===== config.mk =====
export PLATFORM = ihp-sg13g2
export DESIGN_NAME = fido_trip_logger
export DESIGN_NICKNAME = d
export VERILOG_FILES = /design/src/rtl/fido_trip_logger.sv
export SDC_FILE = /design/constraint.sdc
export NUM_CORES = 1
export LEC_CHECK = 0
export BUFFER_PORTS_ARGS = -buffer_cell sg13g2_buf_2
export CAP_MARGIN = 20
export CORE_MARGIN = 35
export CORE_UTILIZATION = 58
export DETAILED_ROUTE_END_ITERATION = 8
export HOLD_SLACK_MARGIN = 0.1
export PLACE_DENSITY = 0.81
export SETUP_SLACK_MARGIN = 0.02
export SLEW_MARGIN = 20
export SYNTH_ARGS = -nofsm -noshare
export SYNTH_HDL_FRONTEND = slang
export SYNTH_SLANG_ARGS = --single-unit

===== constraint.sdc =====
create_clock -name CLK -period 1.5 [get_ports CLK]
set_input_delay 0.225 -clock CLK [delete_from_list [all_inputs] [get_ports CLK]]
set_output_delay 0.225 -clock CLK [all_outputs]
set_load 0.02 [all_outputs]

===== src/rtl/fido_trip_logger.sv =====
// ============================================================================
// Module   : fido_trip_logger
// Brief    : Logs location changes from the navigation FSM into a FWFT
//            history FIFO, counts steps and flags arrival at a target.
// Revision : 1.0 - initial release
// ============================================================================
`default_nettype none

module fido_trip_logger #(
    parameter int DEPTH = 8,
    parameter int CNT_W = 8
) (
    input  logic                       CLK,
    input  logic                       RESET,
    input  logic [2:0]                 LOC_IN,
    input  logic [2:0]                 TARGET,
    input  logic                       START,
    input  logic                       RD_EN,
    output logic [2:0]                 RD_DATA,
    output logic                       EMPTY,
    output logic                       FULL,
    output logic [$clog2(DEPTH):0]     COUNT,
    output logic [CNT_W-1:0]           STEPS,
    output logic                       BUSY,
    output logic                       ARRIVED,
    output logic                       OVERFLOW
);

    localparam int               AW      = $clog2(DEPTH);
    localparam logic [AW:0]      C_FULL  = (AW+1)'(DEPTH);
    localparam logic [AW:0]      C_ONE   = (AW+1)'(1);
    localparam logic [AW-1:0]    C_PSTEP = AW'(1);
    localparam logic [CNT_W-1:0] C_SMAX  = {CNT_W{1'b1}};
    localparam logic [CNT_W-1:0] C_SONE  = CNT_W'(1);

    typedef enum logic [1:0] {
        S_IDLE  = 2'd0,
        S_TRACK = 2'd1,
        S_DONE  = 2'd2
    } state_t;

    state_t          r_state;
    state_t          w_state_nxt;
    logic [2:0]      r_prev_loc;
    logic [2:0]      r_tgt;
    logic [CNT_W-1:0] r_steps;
    logic            r_overflow;
    logic [2:0]      r_mem [DEPTH];
    logic [AW-1:0]   r_wr_ptr;
    logic [AW-1:0]   r_rd_ptr;
    logic [AW:0]     r_count;

    logic            w_change;
    logic            w_full;
    logic            w_empty;
    logic            w_pop;
    logic            w_push;

    assign w_full   = (r_count == C_FULL);
    assign w_empty  = (r_count == '0);
    // START always wins over change detection, so a restart cycle logs nothing
    assign w_change = (r_state == S_TRACK) && !START && (LOC_IN != r_prev_loc);
    assign w_pop    = RD_EN && !w_empty;
    assign w_push   = w_change && (!w_full || w_pop);

    always_ff @(posedge CLK) begin
        if (RESET) begin
            r_state <= S_IDLE;
        end else begin
            r_state <= w_state_nxt;
        end
    end

    always_comb begin
        w_state_nxt = r_state;
        if (START) begin
            w_state_nxt = (LOC_IN == TARGET) ? S_DONE : S_TRACK;
        end else begin
            case (r_state)
                S_TRACK: if (w_change && (LOC_IN == r_tgt)) w_state_nxt = S_DONE;
                S_DONE:  w_state_nxt = S_DONE;
                default: w_state_nxt = S_IDLE;
            endcase
        end
    end

    always_ff @(posedge CLK) begin
        if (RESET) begin
            r_prev_loc <= 3'd0;
            r_tgt      <= 3'd0;
            r_steps    <= '0;
            r_overflow <= 1'b0;
            r_wr_ptr   <= '0;
            r_rd_ptr   <= '0;
            r_count    <= '0;
        end else begin
            if (START) begin
                r_tgt      <= TARGET;
                r_prev_loc <= LOC_IN;
                r_steps    <= '0;
            end else if (w_change) begin
                r_prev_loc <= LOC_IN;
                if (r_steps != C_SMAX) r_steps <= r_steps + C_SONE;
            end

            if (w_change && w_full && !w_pop) r_overflow <= 1'b1;
            if (w_push) r_wr_ptr <= r_wr_ptr + C_PSTEP;
            if (w_pop)  r_rd_ptr <= r_rd_ptr + C_PSTEP;

            if (w_push && !w_pop)      r_count <= r_count + C_ONE;
            else if (w_pop && !w_push) r_count <= r_count - C_ONE;
        end
    end

    always_ff @(posedge CLK) begin
        if (w_push && !RESET) r_mem[r_wr_ptr] <= LOC_IN;
    end

    assign RD_DATA  = w_empty ? 3'd0 : r_mem[r_rd_ptr];
    assign EMPTY    = w_empty;
    assign FULL     = w_full;
    assign COUNT    = r_count;
    assign STEPS    = r_steps;
    assign BUSY     = (r_state == S_TRACK);
    assign ARRIVED  = (r_state == S_DONE);
    assign OVERFLOW = r_overflow;

endmodule

`default_nettype wire


==> results.json, run 1 <==
{
  "drc": 0,
  "ioPinCount": 30,
  "worst_pin_slew_ps": 303,
  "path_max_fanout": 6,
  "slowest_stage": "dfrbpq_1",
  "start_kind": "register",
  "drt_iter0_drc": 119,
  "drv_fanout": 0,
  "dieArea_um2": 26300,
  "outcome": "finished clean",
  "cts_inserted_buffers": 9,
  "synth_compound_area_share_pct": 4.87,
  "max-vdd-ir-drop_mv": 8.05,
  "final-setup-viol-count": 0,
  "critPathArrivalTime_ps": 1150,
  "taps": 0,
  "start_util_pct": 61.7,
  "antenna_found_initial": 0,
  "synth_area_um2": 4920,
  "p_leak_uw": 0.165,
  "num_rows": 23,
  "netlist_instances": 249,
  "placed_area_um2": 5610,
  "r2r_setup_slack_ps": 160,
  "finalInstanceArea_um2": 5780,
  "fillers": 360,
  "synth_cell_types": 32,
  "muxShareOfSynthArea_pct": 15.4,
  "layout_min_cycle_time_ps": 1370,
  "ys_seq_area_share_pct": 53.8,
  "numPortBuffers": 29,
  "cts_resized": 0,
  "htreeDepth": 3,
  "postCtsSetupRepairBufs": 0,
  "syn_to_final_growth_pct": 17.5,
  "path_clk_slew_ps": 50,
  "vias_per_cell": 5.56,
  "cts_root_buffer": "buf_4",
  "ys_top_cells_by_area": "dfrbpq_1 (54%), mux2_1 (11%), mux4_1 (4.6%), xnor2_1 (3.5%), nor2_1 (3.4%)",
  "nets": 360,
  "syn_area_per_cell_um2": 19.7,
  "synth-warning-count": 1,
  "worst_path_largest_cell_delay_ps": 380,
  "overflow": 0,
  "die_h_um": 162,
  "place_congestion": 0.500,
  "seqCellArea_um2": 2650,
  "dpl.hpwl_mm": 6.41,
  "diodes": 0,
  "cellPowerDensity_nw_per_um2": 565,
  "drive_above_1_share_pct": 12.3,
  "synth-seq-cells": 54,
  "relSlewSlack_pct": 87.9,
  "rsz0062_at_grt": "false",
  "postCtsHoldBufs": 0,
  "grt_max_degree": 9,
  "critPathKind": "reg -> out",
  "wl_per_cell_um": 22.8,
  "ant_nets": 0,
  "hp-class": "in -> reg",
  "core_um2": 7970,
  "synth_comb_area_leader": "simple AND/OR/NAND/NOR gates",
  "crit_chain": "mux4_1, nand2b_1, a21oi_1, buf_2",
  "multi_input_area_um2": 2160,
  "cts.sinks": 54,
  "cap_violations": 0,
  "dr.pass1.iters": 4,
  "synthXorXnorAreaFrac_pct": 5.61,
  "fp.dieW_um": 162,
  "yosysTopAreaCellShare_pct": 53.8,
  "required_ps": 1270,
  "critPathCaptureType": "output pin",
  "fin_skew_ps": 8.08,
  "fin_util_pct": 72.5,
  "hold_viol": 0,
  "final.setup.tns_ps": 0,
  "grtUsageTotal_pct": 4.19,
  "synthSimpleGateAreaFrac_pct": 18.0,
  "insertion_delay_ps": 230,
  "grt_pass1_vias": 2060,
  "grt_first_pass_wirelength_mm": 12.7,
  "fin_crit_sh_pct": 91.5,
  "max_freq_mhz": 729,
  "vias": 1946,
  "cts_tree": "built",
  "cts_buffer_depth": 2,
  "synth_top_cell_by_area": "dfrbpq_1",
  "slew_viol_final": 0,
  "finalWirelength_mm": 7.98
}
synthesized netlist by cell type, drive strengths merged:
cell type and number:
nand2 15, and3 1, nor4 5, mux2 29, and2 4, or2 1, inv 6, a21o 1
a22oi 2, a221oi 1, mux4 6, nand3 12, nor2b 11, nor2 24, nand4 7, buf 10
dfrbpq 54, and4 1, or4 1, o21ai 5, xor2 7, nand2b 9, nor3 7, xnor2 12
nand3b 1, tiehi 1, a21oi 16
cell type report:
| type | instances | area share [%] |
|---|---|---|
| Tie cell | 54 | 6.78 |
| Sequential cell | 54 | 45.8 |
| Clock buffer | 9 | 2.26 |
| Clock inverter | 2 | 0.188 |
| Timing Repair Buffer | 47 | 7.10 |
| Multi-Input combinational cell | 178 | 37.3 |
| Inverter | 6 | 0.565 |
critical path: cells and delay by family, from the launching register on:
| kind | cells | cell delay [ps] |
|---|---|---|
| muxes | 1 | 320 |
| AOI/OAI and AO/OA | 1 | 60 |
| buffers and inverters | 1 | 110 |
| DFF | 1 | 380 |
| and+or+nand+nor | 1 | 50 |
logic make-up after synthesis:
logic type / Yosys count
compound gates: 25
xor+xnor: 19
buf+inv: 16
flops: 54
mux: 35
other cells: 1
simple gates: 99
path summary, 6_finish.rpt:
kind | from | end | cells past startpoint
max | register | RD_DATA[0] | 4
min | RD_EN | COUNT[3] | 2
max reg2reg | r_state[0] | r_mem[7][2] | 6
min reg2reg | OVERFLOW | OVERFLOW | 2
per-stage QoR:
step | hold WS (ps) | total power, uW | worst slack, ps | instances
floorplan | 283 | 2570 | 94.2 | 302
global placement | 275 | 2760 | 148 | 338
detailed placement | 277 | 2770 | 104 | 338
CTS | 169 | 3280 | 105 | 349
global route | 170 | 3380 | 53.5 | 350
finish | 179 | 3260 | 128 | 350
placed cells by master, fill, tap and decap left out, types with 2 or more instances in the layout:
cell,Yosys,layout
mux2_1,29,29
nand3_1,12,12
xnor2_1,12,12
buf_4,0,9
buf_1,9,17
tiehi,1,54
buf_2,1,29
mux4_1,6,6
nand2b_1,8,8
nor2_1,23,23
nand2_1,15,15
nor4_1,5,5
nand4_1,7,7
inv_1,6,8
nor3_1,6,6
dfrbpq_1,54,54
o21ai_1,5,5
xor2_1,7,7
and2_1,4,4
nor2b_1,10,10
a22oi_1,2,2
a21oi_1,16,16
where the power goes:
| part | switching [uW] | internal [uW] |
|---|---|---|
| Sequential | 88.7 | 2100 |
| Clock | 292 | 225 |
| Combinational | 295 | 262 |
flip-flops by register name (all words and copies together) (netlist names), named ones only:
signal      count
STEPS           8
OVERFLOW        1
r_wr_ptr        3
r_state         2
COUNT           4
r_prev_loc      3
r_rd_ptr        3
r_tgt           3
r_mem          24
layer usage:
| metal | global-route usage [%] | wire length, um | vias up | share of wire, % |
|---|---|---|---|---|
| Metal1 | - | - | 1066 | - |
| Metal2 | 10.3 | 4330 | 857 | 54 |
| Metal3 | 6.80 | 3530 | 23 | 44 |
| Metal4 | 0 | 118 | 0 | 1.5 |
| Metal5 | 0 | 0 | - | 0 |
(Power assumes the default switching activity.)
==> run 2, diff against run 1 <==
- ABC_AREA: unset -> 1
==> run 2 against run 1 <==
  * Routed wire length rose by 2.5%
  * Highest routed layer unchanged
  * Critical endpoint is now r_mem[6][1]
  * Sequential cell count stayed put
  * Largest power group unchanged
  * Register-to-register slack worse by 50 ps
==> results.json, run 2 <==
{
  "outcome": "finished clean",
  "critPathKind": "reg -> reg",
  "clock_power_share_pct": 15.2,
  "ant_nets": 0,
  "worst_path_largest_cell_delay_ps": 250,
  "synthSimpleGateAreaFrac_pct": 19.1,
  "synth_commonest_cells": "dfrbpq_1 (54), o21ai_1 (52), nand2_1 (43)",
  "crit_chain": "nor3_2, nand3_1, nand3_1, nor2_2, inv_2, nor2_2, nand3_1, o21ai_1",
  "drt_iter0_drc": 150,
  "vias": 2198,
  "ioPinCount": 30,
  "switchingPower_uw": 755,
  "ys.flop_type": "dfrbpq_1",
  "cts_inserted_buffers": 9,
  "cpMostUsedCell": "nand3_1",
  "slew_viol_final": 0,
  "cts_root_buffer": "buf_4",
  "synth.most_common_cell": "dfrbpq_1",
  "synth_area_um2": 4870,
  "largest_register_ffs": 24,
  "dpl.hpwl_mm": 6.49,
  "wl_per_cell_um": 20.0,
  "setup_slack_ps": 110,
  "vias_per_cell": 5.39,
  "power_frac_seq_pct": 65.6,
  "cap_violations": 0,
  "dp_slack_ps": 33.6,
  "final-setup-viol-count": 0,
  "dr.pass1.iters": 4,
  "layoutNonFillerInstCount": 408,
  "cts_buffer_depth": 2,
  "overflow": 0,
  "core_um2": 7930,
  "drc": 0,
  "synth-seq-cells": 54,
  "grt_first_pass_wirelength_mm": 12.7,
  "start_kind": "register",
  "path_clk_slew_ps": 50,
  "start_util_pct": 61.4,
  "timing.rr.start": "COUNT[2]",
  "intPower_uw": 2620,
  "muxShareOfSynthArea_pct": 1.12,
  "top_register": "r_mem",
  "critPathArrivalTime_ps": 1480,
  "grt_max_degree": 9,
  "finalWirelength_mm": 8.18,
  "slowest_stage": "dfrbpq_1",
  "syn_area_per_cell_um2": 15.9,
  "rsz0062_at_grt": "true",
  "drv_fanout": 0,
  "postCtsHoldBufs": 0,
  "relSlewSlack_pct": 88.0,
  "die_h_um": 162,
  "synth-warning-count": 1,
  "hold_path.startpoint": "RESET",
  "layout_min_cycle_time_ps": 1390,
  "critPathCaptureType": "register",
  "worst_pin_slew_ps": 300,
  "netlist_instances": 307,
  "reg2reg_depth": 8,
  "yosysTopAreaCellShare_pct": 54.3,
  "fin_crit_sh_pct": 92.7,
  "dieArea_um2": 26100,
  "hold_depth": 2,
  "wl_metal3_mm": 3.62,
  "synthXorXnorAreaFrac_pct": 2.98,
  "grtUsageTotal_pct": 4.29,
  "syn_to_final_growth_pct": 16.8,
  "place_inst": 395,
  "p_sw_share_pct": 22.4,
  "num_rows": 23,
  "taps": 0,
  "route.metal4.wl_um": 285,
  "final.setup.tns_ps": 0,
  "synth_compound_area_share_pct": 15.7,
  "whs_ps": 152,
  "synth_comb_area_leader": "simple AND/OR/NAND/NOR gates",
  "nets": 418,
  "ys_seq_area_share_pct": 54.3,
  "htreeDepth": 3,
  "diodes": 0,
  "place_congestion": 0.507,
  "numPortBuffers": 29,
  "holdPathEnd": "OVERFLOW",
  "antenna_found_initial": 0,
  "ys_top_cells_by_area": "dfrbpq_1 (54%), o21ai_1 (9.7%), nand2_1 (6.4%), a21oi_1 (4.3%), inv_1 (4.1%)",
  "synth_top_cell_by_area": "dfrbpq_1",
  "drive_above_1_share_pct": 13.0,
  "max-vdd-ir-drop_mv": 9.32,
  "path_max_fanout": 6,
  "fp.dieW_um": 162,
  "placed_area_um2": 5510,
  "cts_tree": "built",
  "grt_pass1_vias": 2097,
  "r2r_setup_slack_ps": 110,
  "cellPowerDensity_nw_per_um2": 593,
  "synth_cell_types": 27,
  "p_leak_uw": 0.166,
  "layout_commonest_cell": "tiehi",
  "max_freq_mhz": 719,
  "hp-class": "in -> reg",
  "reg2reg_to": "r_mem[6][1]",
  "finalInstanceArea_um2": 5690,
  "metal2_length_mm": 4.27,
  "cts.sinks": 54,
  "mostFrequentLayoutCells": "tiehi (54), dfrbpq_1 (53), o21ai_1 (52), nand2_1 (43), inv_1 (38)",
  "hold_viol": 0,
  "share_comb_of_total_power_pct": 19.2,
  "fin_skew_ps": 3.83,
  "required_ps": 1590,
  "insertion_delay_ps": 230
}
-- run 2: cell type report --
| type | count | area (um^2) |
|---|---|---|
| sequential | 54 | 2650 |
| fill | 370 | 2240 |
| multi-input combinational | 205 | 1900 |
| tie | 54 | 392 |
| timing repair buffer | 45 | 388 |
| inverter | 39 | 221 |
| clock buffer | 9 | 131 |
| clock inverter | 2 | 10.9 |
-- run 2: worst max-delay path by stage --
| stage | end | from |
|---|---|---|
| 2_1_floorplan | COUNT[3] | COUNT[0] |
| 3_3_place_gp | COUNT[0] | LOC_IN[2] |
| 3_5_place_dp | COUNT[2] | LOC_IN[2] |
| 4_1_cts | RD_DATA[2] | register |
| 5_1_grt | r_mem[6][1] | COUNT[2] |
| 6_report | r_mem[6][1] | COUNT[2] |
-- run 2: power by group through the flow --
stage,Clock [uW],Sequential [uW],Combinational [uW]
floorplan,0,2240,436
detailed placement,0,2240,644
global route,579,2220,726
global placement,0,2230,630
finish,514,2210,647
CTS,537,2210,648
-- run 2: repair_timing --
action | CTS | global route
cloned | 0 | 0
endpoints found under the hold margin | 0 | 0
resized for setup | 1 | 5
endpoints found under the setup margin | 1 | 20
setup buffers | 0 | 2
pin swaps | 0 | 2
-- run 2: logic make-up after synthesis --
| logic type | after synthesis |
|---|---|
| buffers and inverters | 47 |
| and+or+nand+nor | 110 |
| AOI/OAI and AO/OA | 82 |
| DFF | 54 |
| other | 1 |
| xor gates and xnor gates | 10 |
| muxes | 3 |
-- run 2: worst max-delay path, delay by kind of cell (launching register included) --
kind	cells	cell delay [ps]
compound gates	1	150
buf+inv	1	50
flops	1	250
simple gates	6	800
-- run 2: stage by stage --
| stage | power, uW | utilization [%] |
|---|---|---|
| global route | 3520 | 71.7 |
| floorplan | 2680 | - |
| detailed placement | 2880 | 69.5 |
| finish | 3370 | 71.7 |
| CTS | 3390 | 71.4 |
| global placement | 2860 | 69.5 |
-- run 2: metal layers --
layer,share of wire [%],vias up,track usage [%]
Metal1,-,1210,-
Metal2,52,941,10.5
Metal3,44,47,6.99
Metal4,3.5,0,0
Metal5,0,-,0
